--- src/rtl/dmux_dispatch_pkg.sv ---
// ---------------------------------------------------------------------------
// dmux_dispatch_pkg
// Shared definitions for the 4-way demux dispatcher:
//   - FSM state encoding (ST_EMPTY / ST_FULL) for the one-entry word buffer
//   - channel count N_CH and select width SEL_W
// No ports (package).
// ---------------------------------------------------------------------------
package dmux_dispatch_pkg;

  localparam int N_CH  = 4;
  localparam int SEL_W = 2;

  // One-entry buffer state
  localparam logic [0:0] ST_EMPTY = 1'b0;
  localparam logic [0:0] ST_FULL  = 1'b1;

  typedef logic [SEL_W-1:0] ch_idx_t;

endpackage

--- src/rtl/dmux_4way_gate.sv ---
// ---------------------------------------------------------------------------
// dmux_4way_gate
// Purely combinational 1-to-4 demultiplexer of a single bit.
// Ports:
//   in      : bit to steer
//   sel[1:0]: destination index (0 -> a, 1 -> b, 2 -> c, 3 -> d)
//   a,b,c,d : outputs; only the selected one can be high
// ---------------------------------------------------------------------------
module dmux_4way_gate (
  input  logic       in,
  input  logic [1:0] sel,
  output logic       a,
  output logic       b,
  output logic       c,
  output logic       d
);

  assign a = in & (sel == 2'd0);
  assign b = in & (sel == 2'd1);
  assign c = in & (sel == 2'd2);
  assign d = in & (sel == 2'd3);

endmodule

--- src/rtl/dmux_4way_dispatcher.sv ---
// ---------------------------------------------------------------------------
// dmux_4way_dispatcher
// Accepts a valid/ready word stream into a one-entry buffer and hands each
// word to exactly one of four output channels in round-robin order. The
// buffered word is broadcast on out_data; out_valid is one-hot and sel drives
// the external demux select.
//
// Ports:
//   clk           : clock, rising edge
//   rst_n         : synchronous active-low reset
//   in_valid      : producer has a word
//   in_ready      : dispatcher accepts a word this cycle
//   in_data       : producer word (WIDTH bits)
//   out_valid[3:0]: one-hot per-channel valid
//   out_ready[3:0]: per-channel ready
//   out_data      : buffered word, broadcast to all channels
//   sel[1:0]      : current destination channel
//
// Configuration macro: DMUX_DISPATCH_SKIP_EN
//   undefined : strict round-robin, waits on a stalled channel
//   defined   : work-conserving, skips to the next ready channel
// ---------------------------------------------------------------------------
module dmux_4way_dispatcher
  import dmux_dispatch_pkg::*;
#(
  parameter int WIDTH = 16
) (
  input  logic             clk,
  input  logic             rst_n,
  input  logic             in_valid,
  output logic             in_ready,
  input  logic [WIDTH-1:0] in_data,
  output logic [N_CH-1:0]  out_valid,
  input  logic [N_CH-1:0]  out_ready,
  output logic [WIDTH-1:0] out_data,
  output logic [SEL_W-1:0] sel
);

  logic [0:0]       state_reg;
  logic [0:0]       state_next;
  ch_idx_t          ptr_reg;
  ch_idx_t          ptr_next;
  logic [WIDTH-1:0] data_reg;

  ch_idx_t          dest;
  logic             full;
  logic [N_CH-1:0]  gate_vec;
  logic             in_fire;
  logic             out_fire;

  assign full = (state_reg == ST_FULL);

`ifdef DMUX_DISPATCH_SKIP_EN
  // First ready channel searching cyclically from start. Scanning from the
  // far end backwards lets the nearest ready channel overwrite the result.
  // Falls back to start when nothing is ready.
  function automatic ch_idx_t first_ready(input ch_idx_t start,
                                          input logic [N_CH-1:0] rdy);
    ch_idx_t res;
    ch_idx_t idx;
    res = start;
    for (int k = N_CH - 1; k >= 0; k--) begin
      idx = start + ch_idx_t'(k);
      if (rdy[idx]) res = idx;
    end
    return res;
  endfunction

  assign dest = first_ready(ptr_reg, out_ready);
`else
  assign dest = ptr_reg;
`endif

  dmux_4way_gate u_gate (
    .in  (full),
    .sel (dest),
    .a   (gate_vec[0]),
    .b   (gate_vec[1]),
    .c   (gate_vec[2]),
    .d   (gate_vec[3])
  );

  genvar gi;
  generate
    for (gi = 0; gi < N_CH; gi++) begin : g_valid
`ifdef DMUX_DISPATCH_SKIP_EN
      // Only offer the word to a channel that can take it right now.
      assign out_valid[gi] = gate_vec[gi] & out_ready[gi];
`else
      assign out_valid[gi] = gate_vec[gi];
`endif
    end
  endgenerate

  assign out_fire = |(out_valid & out_ready);
  // Refill in the same cycle the held word leaves.
  assign in_ready = ~full | out_fire;
  assign in_fire  = in_valid & in_ready;

  assign sel      = full ? dest : ptr_reg;
  assign out_data = data_reg;

  always_comb begin
    state_next = state_reg;
    if (in_fire)
      state_next = ST_FULL;
    else if (out_fire)
      state_next = ST_EMPTY;
  end

  always_comb begin
    ptr_next = ptr_reg;
    if (out_fire)
      ptr_next = dest + ch_idx_t'(1);
  end

  always_ff @(posedge clk) begin
    if (!rst_n) begin
      state_reg <= ST_EMPTY;
      ptr_reg   <= '0;
      data_reg  <= '0;
    end else begin
      state_reg <= state_next;
      ptr_reg   <= ptr_next;
      if (in_fire)
        data_reg <= in_data;
    end
  end

endmodule

--- config.mk ---
export PLATFORM = ihp-sg13g2
export DESIGN_NAME = dmux_4way_dispatcher
export DESIGN_NICKNAME = d
export VERILOG_FILES = /design/src/rtl/dmux_dispatch_pkg.sv /design/src/rtl/dmux_4way_gate.sv /design/src/rtl/dmux_4way_dispatcher.sv
export SDC_FILE = /design/constraint.sdc
export NUM_CORES = 1
export LEC_CHECK = 0
export BUFFER_PORTS_ARGS = -buffer_cell sg13g2_buf_4
export CORE_MARGIN = 22
export CORE_UTILIZATION = 45
export CTS_BUF_LIST = sg13g2_buf_8
export CTS_CLUSTER_SIZE = 4
export DETAILED_ROUTE_END_ITERATION = 7
export PLACE_DENSITY = 0.72
export SYNTH_ARGS = -nofsm -noshare
export SYNTH_HDL_FRONTEND = slang
export SYNTH_HIERARCHICAL = 1
export SYNTH_SLANG_ARGS = --single-unit
--- constraint.sdc ---
create_clock -name clk -period 1.7 [get_ports clk]
set_clock_uncertainty 0.1 [all_clocks]
set_input_delay 0.34 -clock clk [delete_from_list [all_inputs] [get_ports clk]]
set_output_delay 0.34 -clock clk [all_outputs]
set_load 0.02 [all_outputs]
==> results.md, run 1 <==
- Final setup margin: 227 ps
- WP data required: 1260 ps
- Drt via density: 5.98
- Area Overhead vs Synth: 29.3%
- Routability cong.: 0.562
- HP Class: reg2reg
- Worst reg-to-reg path cell count: 8
- Metal2 Use GR: 0.174
- Share of the synthesized area in the top cell type: 0.346
- Vias in the first global route: 1576
- Fin cells: 251
- Tapcells: 0
- Most frequent cell after synthesis: nand3_1
- Clock root cell: buf_8
- Worst Setup End Kind: output port
- Post-Syn Instances: 172
- Largest net degree at the start of global routing: 9
- Clock sinks: 19
- Initial DRC count: 110
- Max Buffers Root-to-Sink: 2
- Final Max Slew Viols: 0
- CTS tree: done
- Fmax achieved: about 680 MHz
- Primary FF master, synth: dfrbpq_1
- Clk Latency, worst-skew pair: 140 ps
- I/O pins: 46
- Core ar.: between 5000 and 6000 um^2
- Unrepaired setup endpoints after global routing: no
- Final Instance Area: 3480 um^2
- # setup viols final: 0
- Sequential fraction of the synthesis area: 0.346
- Initial antenna violation count: 0
- Outcome: finished clean
- Min Clock Period, post-route: approximately 1500 ps
- Placed cell count: roughly 250
- Worst r2r src: full$_SDFFE_PN0P_
- Max Cap Viol: 0
- Hold WS: approximately 230 ps
- Die Y-Extent: roughly 120 um
- Leak: 166 nW
- Worst Hold Depth: 2
- Min-delay src: out_data[10]$_SDFFE_PN0P_
- CP startpoint kind: flip-flop
- Yosys top cell by area: dfrbpq_1
- Netlist cell types: 23
- Port buffer count: 45
- Layout Nets: approximately 280
- Max FO, Critical Path: 8
- Max-fanout violation count: 0
- Top cells by count, synth: nand3_1 (33), a21o_1 (32), dfrbpq_1 (19)
- DRC Markers: 0
- Final WL: 6520 um
- Vias: 1500
- GRT Util Overall: 0.0638
- # diodes: 0
- Top cells by area, synth: dfrbpq_1 (35%), a21o_1 (15%), nand3_1 (11%)
- CTS Buf Count: 5
- Area after DPL: approximately 3400 um^2
- Die width: about 120 um
- Pre-CTS WS: 285 ps
- Initial Utilization: 0.463
- Worst-path clk slew: 30 ps
- Reg2Reg Setup Slack: 270 ps
- Hold path endpoint: out_data[10]$_SDFFE_PN0P_
- Critical path class: reg2out
- GR peak layer: Metal2
- Avg WL per Cell: 26.0 um
- Worst Tran Pin Value: around 180 ps
- Synth Cell Area: 2690 um^2
- FF-to-FF End: out_data[6]$_SDFFE_PN0P_
- Number of routed nets with antenna violations: 0
- Post-CTS sizing: 0
- Pre-antenna DRT Iters: 4
- Setup_tns: 0 ps
- Depth of the CTS H-tree: 2
- DP HPWL: approximately 5300 um
- FILL cells: 329
- VDD IR-drop max: 1.82 mV
- Seq cells post-synth: 19
- Syn Area/Cell: 15.6 um^2
- Global-route wire length before repair: 10200 um
- Share of cells above drive strength 1: 0.215
- PD cells: 358 nW/um^2
- Tcrit/Tclk final: 0.866
- Setup bufs post-CTS: 0
- Hold buffers post-CTS: 0
- Relative slew margins: 0.929
- Metal4 global-route usage: 0
- Row count: 20
- Remaining Overflow, GRT: 0
- Yosys warns: 4
- Final Hold Fails: 0
- Critical path arrival: just over 1000 ps
- Die area: 14700 um^2
- GRT Metal3 Usage: 0.0922
where the power goes:
| part | switching [mW] | internal, mW | total [mW] |
|---|---|---|---|
| logic | 0.108 | 0.117 | 0.225 |
| clock network | 0.126 | 0.218 | 0.344 |
| registers | 0.0230 | 0.652 | 0.675 |
| total | 0.257 | 0.987 | 1.24 |
critical path, stage by stage, from the launching register on:
cell and delay, ps:
dfrbpq_1 230, nor2b_2 120, nor2b_2 90, a22oi_1 130, nand3_1 190, buf_4 140
layout make-up:
| cell class | count | area, um^2 | share of cell area |
|---|---|---|---|
| inverters | 3 | 18.1 | 0.00522 |
| clock buffers | 5 | 118 | 0.0339 |
| tie cells | 19 | 138 | 0.0396 |
| flip-flops and latches | 19 | 931 | 0.268 |
| clock inverters | 1 | 5.44 | 0.00156 |
| multi-input cells | 129 | 1400 | 0.401 |
| repair buffers | 75 | 873 | 0.251 |
placed cells by master, fill, tap and decap left out, types with 5 or more instances in the layout:
cell,instances
buf_8,5
buf_4,45
nand3_1,33
a21o_1,32
nand4_1,16
dfrbpq_1,19
nand2b_1,16
nand3b_1,16
tiehi,19
buf_1,29
metal layers:
metal   wire length (um)  share of wire  up-vias
Metal1                 -              -      779
Metal2              3550           0.54      669
Metal3              2660           0.41       52
Metal4               320          0.049        0
Metal5                 0              0        -
logic make-up (layout without fill, tap and decap cells):
group	after synthesis	count (layout)	share of synthesized area
flip-flops	19	19	0.346
AND/OR/NAND/NOR	92	92	0.346
other	1	19	0.00270
AO/OA/AOI/OAI	36	36	0.166
buffers and inverters	23	84	0.133
multiplexers	1	1	0.00674
state kept, by name (all words and copies together) (netlist names):
signal    flops
full          1
dest          2
out_data     16
how the worst max path moves through the flow:
stage,startpoint,end,slack (ps),cells past startpoint
floorplan,full$_SDFFE_PN0P_,in_ready,320,6
global placement,out_ready[0],out_data[8]$_SDFFE_PN0P_,350,7
detailed placement,full$_SDFFE_PN0P_,out_data[6]$_SDFFE_PN0P_,290,8
CTS,full$_SDFFE_PN0P_,in_ready,220,5
global route,full$_SDFFE_PN0P_,in_ready,140,5
finish,full$_SDFFE_PN0P_,in_ready,230,5
stage by stage:
stage / power [mW] / util
2_1_floorplan: 0.814 / -
3_3_place_gp: 0.896 / 0.578
3_5_place_dp: 0.905 / 0.578
4_1_cts: 1.25 / 0.599
5_1_grt: 1.29 / 0.599
6_report: 1.24 / 0.599
Power figures use the tool's default switching activity.
==> run 2: changes to the inputs <==
--- a/config.mk
+++ b/config.mk
@@ -5,13 +5,14 @@
 export SDC_FILE = /design/constraint.sdc
 export NUM_CORES = 1
 export LEC_CHECK = 0
+export ABC_AREA = 1
 export BUFFER_PORTS_ARGS = -buffer_cell sg13g2_buf_4
 export CORE_MARGIN = 22
 export CORE_UTILIZATION = 45
 export CTS_BUF_LIST = sg13g2_buf_8
 export CTS_CLUSTER_SIZE = 4
 export DETAILED_ROUTE_END_ITERATION = 7
-export PLACE_DENSITY = 0.72
+export PLACE_DENSITY = 0.76
 export SYNTH_ARGS = -nofsm -noshare
 export SYNTH_HDL_FRONTEND = slang
 export SYNTH_HIERARCHICAL = 1
==> results.md, run 2 <==
- Sw Share: 0.184 (was 0.206)
- Seq cells post-synth: 19 (unchanged)
- Number of routed nets with antenna violations: 0 (unchanged)
- HP Class: reg2reg (unchanged)
- Synth Cell Area: 1920 um^2 (was 2690 um^2)
- Vias: 912 (was 1500)
- Post-Syn Instances: 131 (was 172)
- Worst reg-to-reg path cell count: 11 (was 8)
- Die width: 109 um (was 121 um)
- Fin cells: 202 (was 251)
- Clock share of power: 0.276 (was 0.277)
- Reg2Reg Setup Slack: 300 ps (was 270 ps)
- Initial DRC count: 70 (was 110)
- Max-fanout violation count: 0 (unchanged)
- # setup viols final: 0 (unchanged)
- Commonest cells after routing, fill and taps aside: buf_4 (45), nand2_1 (21) (was buf_4 (45), nand3_1 (33), a21o_1 (32), buf_1 (29))
- Tapcells: 0 (unchanged)
- Max Cap Viol: 0 (unchanged)
- GRT Util Overall: 0.0513 (was 0.0638)
- Cell-internal power: 0.989 mW (was 0.987 mW)
- FF-to-FF End: out_data[6]$_SDFFE_PN0P_ (unchanged)
- Layout Nets: 226 (was 275)
- Die Y-Extent: 109 um (was 121 um)
- Max Buffers Root-to-Sink: 2 (unchanged)
- Hold WS: 256 ps (was 227 ps)
- Logic pwr share: 0.175 (was 0.181)
- Yosys top cell by area: dfrbpq_1 (unchanged)
- Pre-antenna DRT Iters: 4 (unchanged)
- Row count: 17 (was 20)
- Critical path arrival: 1330 ps (was 1030 ps)
- Relative slew margins: 0.934 (was 0.929)
- Unrepaired setup endpoints after global routing: no (unchanged)
- Initial Utilization: 0.461 (was 0.463)
- Vias in the first global route: 1001 (was 1576)
- Delay-heaviest family, CP: simple AND/OR/NAND/NOR gates (unchanged)
- Syn Area/Cell: 14.6 um^2 (was 15.6 um^2)
- Setup bufs post-CTS: 0 (unchanged)
- Final Max Slew Viols: 0 (unchanged)
- CP startpoint kind: flip-flop (unchanged)
- WP data required: 1630 ps (was 1260 ps)
- Port buffer count: 45 (unchanged)
- Tcrit/Tclk final: 0.824 (was 0.866)
- Leak: 106 nW (was 166 nW)
- Remaining Overflow, GRT: 0 (unchanged)
- # diodes: 0 (unchanged)
- Min Clock Period, post-route: 1400 ps (was 1470 ps)
- Post-CTS sizing: 0 (unchanged)
- Die area: 11900 um^2 (was 14700 um^2)
- Placed cell count: 196 (was 245)
- Global-route wire length before repair: 6520 um (was 10200 um)
- Yosys warns: 4 (unchanged)
- Worst Tran Pin Value: 165 ps (was 179 ps)
- Crit-path most repeated cell: nand2_2 (was nor2b_2)
- Top cells by count, synth: nand2_1 (21), dfrbpq_1 (19), nor2b_1 (19) (was nand3_1 (33), a21o_1 (32), dfrbpq_1 (19))
- Final WL: 4130 um (was 6520 um)
- Slowest cell on crit path: dfrbpq_1 (unchanged)
- Max reg flops: 16 (unchanged)
- Worst Setup End Kind: flip-flop (was output port)
- Buf/Inv on CP: 2 (was 1)
- Area Overhead vs Synth: 47.1% (was 29.3%)
- Clock root cell: buf_8 (unchanged)
- DP HPWL: 3560 um (was 5290 um)
- Final Hold Fails: 0 (unchanged)
- Max FO, Critical Path: 8 (unchanged)
- PD cells: 430 nW/um^2 (was 358 nW/um^2)
- VDD IR-drop max: 2.68 mV (was 1.82 mV)
- Drt via density: 4.51 (was 5.98)
- Min-delay src: out_data[8]$_SDFFE_PN0P_ (was out_data[10]$_SDFFE_PN0P_)
- DRC Markers: 0 (unchanged)
- Max incr delay on CP: 260 ps (was 230 ps)
- Depth of the CTS H-tree: 2 (unchanged)
- Area of the multi-input gates: 813 um^2 (was 1400 um^2)
- Final Instance Area: 2820 um^2 (was 3480 um^2)
- Largest net degree at the start of global routing: 9 (unchanged)
- FILL cells: 208 (was 329)
- Hold path endpoint: out_data[8]$_SDFFE_PN0P_ (was out_data[10]$_SDFFE_PN0P_)
- Sequential group share of total power: 0.549 (was 0.543)
- P_sw: 0.223 mW (was 0.257 mW)
- Initial antenna violation count: 0 (unchanged)
- Setup_tns: 0 ps (unchanged)
- Leading cell type in the layout, fill and taps excluded: buf_4 (unchanged)
- Core ar.: 4160 um^2 (was 5810 um^2)
- CTS tree: done (unchanged)
- Hold buffers post-CTS: 0 (unchanged)
- Netlist cell types: 20 (was 23)
- Sequential cell area: 931 um^2 (unchanged)
- Share of the synthesized area in the top cell type: 0.485 (was 0.346)
- Top cells by area, synth: dfrbpq_1 (49%), nor2b_1 (9.0%), nand2_1 (7.9%) (was dfrbpq_1 (35%), a21o_1 (15%), nand3_1 (11%))
- Worst Hold Depth: 2 (unchanged)
- Worst-path clk slew: 30 ps (about the same)
- Area after DPL: 2700 um^2 (was 3350 um^2)
- Share of cells above drive strength 1: 0.342 (was 0.215)
- I/O pins: 46 (unchanged)
- Fmax achieved: 714 MHz (was 679 MHz)
- Sequential fraction of the synthesis area: 0.485 (was 0.346)
- Primary FF master, synth: dfrbpq_1 (unchanged)
- Most frequent cell after synthesis: nand2_1 (was nand3_1)
- Clk Latency, worst-skew pair: 140 ps (about the same)
- Avg WL per Cell: 20.5 um (was 26.0 um)
- CTS Buf Count: 5 (unchanged)
- Crit-path cells: nand2_2 -> nor2b_1 -> nand2_1 -> nand2_2 -> nor2_2 -> nand2_2 -> buf_1 -> buf_1 -> nand3_1 -> nand2_1 -> nor2b_1 (was nor2b_2 -> nor2b_2 -> a22oi_1 -> nand3_1 -> buf_4)
- Critical path class: reg2reg (was reg2out)
- Clock sinks: 19 (unchanged)
- Routability cong.: 0.549 (was 0.562)
- Worst r2r src: dest[1]$_SDFFE_PN0P_ (was full$_SDFFE_PN0P_)
- Outcome: finished clean (unchanged)
[run 2: changes by cell type in the layout (fill, tap and decap cells not counted), moves of 3 or more]
cell	delta
a21o_1	-32
nand2b_2	+9
nand2_2	+6
inv_1	+16
nand3b_1	-16
nand4_1	-16
nor2b_1	+19
nand2_1	+20
and2_1	-3
buf_1	-21
nand3_1	-17
nand2b_1	-9
[run 2: how the worst max path moves through the flow]
| stage | start | endpoint | cells past startpoint | slack [ps] |
|---|---|---|---|---|
| floorplan | dest[1]$_SDFFE_PN0P_ | in_ready | 7 | 310 |
| global placement | out_ready[1] | out_data[6]$_SDFFE_PN0P_ | 10 | 340 |
| detailed placement | dest[1]$_SDFFE_PN0P_ | out_data[6]$_SDFFE_PN0P_ | 11 | 300 |
| CTS | dest[1]$_SDFFE_PN0P_ | out_data[4]$_SDFFE_PN0P_ | 10 | 290 |
| global route | dest[1]$_SDFFE_PN0P_ | out_data[15]$_SDFFE_PN0P_ | 11 | 120 |
| finish | dest[1]$_SDFFE_PN0P_ | out_data[6]$_SDFFE_PN0P_ | 11 | 300 |
[run 2: stage by stage]
stage	setup slack, ps	total power, mW	util
4_1_cts	287	1.22	0.678
3_3_place_gp	342	0.881	0.648
5_1_grt	122	1.26	0.678
3_5_place_dp	297	0.885	0.648
2_1_floorplan	309	0.790	-
6_report	300	1.21	0.678
[run 2: kinds of logic (layout without fill, tap and decap cells)]
family          count (synthesis)  count (layout)  share of synthesized area
compound gates                  2               2                    0.00946
flops                          19              19                      0.485
other cells                     1              19                    0.00378
simple gates                   84              84                      0.414
buf+inv                        25              78                     0.0870
[run 2: tightest hold or removal path, delay by kind of cell (launching register included)]
kind             cells  cell delay, ps
DFF                  1             180
and+or+nand+nor      2             150
[run 2: routing by layer]
| metal | GRT usage | vias up | part of all wire | wire (um) |
|---|---|---|---|---|
| Metal4 | 0 | 0 | 0.0029 | 12 |
| Metal5 | 0 | - | 0 | 0 |
| Metal3 | 0.0702 | 4 | 0.40 | 1640 |
| Metal2 | 0.145 | 376 | 0.60 | 2480 |
| Metal1 | - | 532 | - | - |
[run 2: power groups by stage]
stage | Combinational, mW | Clock, mW | Sequential [mW]
after detailed placement | 0.214 | 0 | 0.671
after CTS | 0.215 | 0.341 | 0.666
after floorplan | 0.104 | 0 | 0.686
after global routing | 0.233 | 0.360 | 0.669
final | 0.212 | 0.335 | 0.666
after global placement | 0.211 | 0 | 0.670
[run 2: final cells by class]
| class | count | share of cell area |
|---|---|---|
| Sequential cell | 19 | 0.330 |
| Multi-Input combinational cell | 86 | 0.288 |
| Timing Repair Buffer | 53 | 0.252 |
| Tie cell | 19 | 0.0489 |
| Clock buffer | 5 | 0.0418 |
| Inverter | 19 | 0.0373 |
| Clock inverter | 1 | 0.00193 |
==> run 3: changes to the inputs <==
--- a/config.mk
+++ b/config.mk
@@ -12,7 +12,7 @@
 export CTS_BUF_LIST = sg13g2_buf_8
 export CTS_CLUSTER_SIZE = 4
 export DETAILED_ROUTE_END_ITERATION = 7
-export PLACE_DENSITY = 0.76
+export PLACE_DENSITY = 0.79
 export SYNTH_ARGS = -nofsm -noshare
 export SYNTH_HDL_FRONTEND = slang
 export SYNTH_HIERARCHICAL = 1
==> constraint.sdc (replaced) <==
create_clock -name clk -period 1.17 [get_ports clk]
set_clock_uncertainty 0.1 [all_clocks]
set_input_delay 0.234 -clock clk [delete_from_list [all_inputs] [get_ports clk]]
set_output_delay 0.234 -clock clk [all_outputs]
set_load 0.02 [all_outputs]
==> results.md, run 3 (same netlist as run 2, synthesis figures left out) <==
- Outcome: complete, but fails checks (was finished clean)
- Failing checks: setup timing
- Final WL: 4260 um (was 4130 um)
- Die width: 109 um (unchanged)
- Cell-internal power: 1.48 mW (was 0.989 mW)
- DRC Markers: 0 (unchanged)
- Depth of the CTS H-tree: 2 (unchanged)
- Final Hold Fails: 0 (unchanged)
- Leading cell type in the layout, fill and taps excluded: buf_4 (unchanged)
- Logic pwr share: 0.197 (was 0.175)
- Setup_tns: -54.9 ps (was 0 ps)
- Slowest cell on crit path: dfrbpq_2 (was dfrbpq_1)
- Initial DRC count: 64 (was 70)
- CTS Buf Count: 5 (unchanged)
- Worst-path clk slew: 30 ps (about the same)
- Avg WL per Cell: 19.6 um (was 20.5 um)
- Largest net degree at the start of global routing: 9 (unchanged)
- Max incr delay on CP: 210 ps (was 260 ps)
- Routability cong.: 0.563 (was 0.549)
- Critical path class: reg2out (was reg2reg)
- HP Class: in2reg (was reg2reg)
- Remaining Overflow, GRT: 0 (unchanged)
- Fmax achieved: 833 MHz
- Final Instance Area: 3050 um^2 (was 2820 um^2)
- Total power: 1.82 mW (was 1.21 mW)
- Core ar.: 4160 um^2 (unchanged)
- Die Y-Extent: 109 um (unchanged)
- Buf/Inv on CP: 2 (unchanged)
- Layout Nets: 240 (was 226)
- Tapcells: 0 (unchanged)
- Critical path arrival: 870 ps (was 1330 ps)
- GRT Util Overall: 0.0504 (was 0.0513)
- Max Cap Viol: 0 (unchanged)
- Clock share of power: 0.270 (was 0.276)
- Pre-CTS WS: -3.75 ps (was 297 ps)
- Max reg flops: 16 (unchanged)
- Number of routed nets with antenna violations: 0 (unchanged)
- Die area: 11900 um^2 (unchanged)
- Commonest cells after routing, fill and taps aside: buf_4 (44), inv_1 (19), tiehi (19), buf_1 (18), nand2_1 (17) (was buf_4 (45), nand2_1 (21))
- Max Buffers Root-to-Sink: 2 (unchanged)
- P_sw: 0.338 mW (was 0.223 mW)
- Final setup margin: -30.7 ps (was 300 ps)
- Crit-path most repeated cell: nand2_2 (unchanged)
- Initial antenna violation count: 0 (unchanged)
- Crit-path cells: inv_2 -> nand2_2 -> nor2b_2 -> nand2_2 -> nand2_2 -> nor2_2 -> nand2_2 -> buf_8 (was nand2_2 -> nor2b_1 -> nand2_1 -> nand2_2 -> nor2_2 -> nand2_2 -> buf_1 -> buf_1 -> nand3_1 -> nand2_1 -> nor2b_1)
- CTS tree: done (unchanged)
- Relative slew margins: 0.937 (was 0.934)
- Leak: 94.5 nW (was 106 nW)
- Row count: 17 (unchanged)
- Delay-heaviest family, CP: simple AND/OR/NAND/NOR gates (unchanged)
- Min Clock Period, post-route: 1200 ps
- Worst Tran Pin Value: 157 ps (was 165 ps)
- Unrepaired setup endpoints after global routing: yes (was no)
- Global-route wire length before repair: 6600 um (was 6520 um)
- Max-fanout violation count: 0 (unchanged)
- Post-layout util: 0.732 (was 0.678)
- VDD IR-drop max: 8.19 mV (was 2.68 mV)
- CP startpoint kind: flip-flop (unchanged)
- Vias: 959 (was 912)
- Drt via density: 4.42 (was 4.51)
- DP HPWL: 3420 um (was 3560 um)
- Area after DPL: 2730 um^2 (was 2700 um^2)
- # diodes: 0 (unchanged)
- Clk Latency, worst-skew pair: 140 ps (about the same)
- Vias in the first global route: 985 (was 1001)
- Clock sinks: 19 (unchanged)
- I/O pins: 46 (unchanged)
- Share of cells above drive strength 1: 0.419 (was 0.342)
- Sequential group share of total power: 0.534 (was 0.549)
- Max FO, Critical Path: 5 (was 8)
- Clock root cell: buf_8 (unchanged)
- Port buffer count: 45 (unchanged)
- WP data required: 840 ps (was 1630 ps)
- Initial Utilization: 0.461 (unchanged)
- Pre-antenna DRT Iters: 4 (unchanged)
- PD cells: 596 nW/um^2 (was 430 nW/um^2)
- Final Max Slew Viols: 0 (unchanged)
- # setup viols final: 5 (was 0)
- Area Overhead vs Synth: 58.9% (was 47.1%)
- Worst Setup End Kind: output port (was flip-flop)
- Hold buffers post-CTS: 0 (unchanged)
- Tcrit/Tclk final: 1.03
- Sw Share: 0.186 (was 0.184)
run 3: per-stage QoR:
stage                     std cells  hold WS, ps
after floorplan                 149          285
after global placement          197          243
after detailed placement        197          249
after CTS                       210          170
after global routing            217          180
final                           217          175
run 3: final cells by class:
type	instances	area [um^2]
Clock buffer	5	118
Clock inverter	2	10.9
Fill cell	199	1120
Inverter	19	107
Multi-Input combinational cell	86	865
Sequential cell	19	936
Tie cell	19	138
Timing Repair Buffer	67	873
run 3: metal layers:
| metal | global-route usage | wire length, um | vias up | share of wire |
|---|---|---|---|---|
| Metal4 | 0 | 45 | 0 | 0.011 |
| Metal1 | - | - | 565 | - |
| Metal3 | 0.0640 | 1440 | 10 | 0.34 |
| Metal2 | 0.149 | 2780 | 384 | 0.65 |
| Metal5 | 0 | 0 | - | 0 |
run 3: what timing repair did:
| item | CTS | global route |
|---|---|---|
| setup buffers | 6 | 7 |
| gates cloned | 0 | 0 |
| setup endpoints to repair | 8 | 18 |
| pin swaps | 4 | 7 |
| resized for setup | 1 | 18 |
run 3: power groups by stage:
stage / registers [mW] / clock network, mW / logic (mW)
floorplan: 1.00 / 0 / 0.152
global placement: 0.976 / 0 / 0.310
detailed placement: 0.978 / 0 / 0.314
CTS: 0.971 / 0.502 / 0.323
global route: 0.975 / 0.525 / 0.386
finish: 0.970 / 0.490 / 0.357
run 3: final timing paths:
path | cells past startpoint | slack [ps] | endpoint | from
worst max-delay path | 8 | -30 | in_ready | dest[1]$_SDFFE_PN0P_
worst min-delay path | 3 | 170 | out_data[7]$_SDFFE_PN0P_ | rst_n
worst max register to register | 10 | -10 | out_data[8]$_SDFFE_PN0P_ | full$_SDFFE_PN0P_
worst min register to register | 2 | 260 | out_data[3]$_SDFFE_PN0P_ | out_data[3]$_SDFFE_PN0P_
run 3: worst min-delay path: stages:
cell     delay (ps)
buf_4            80
nand2_1          40
nor2b_1          30
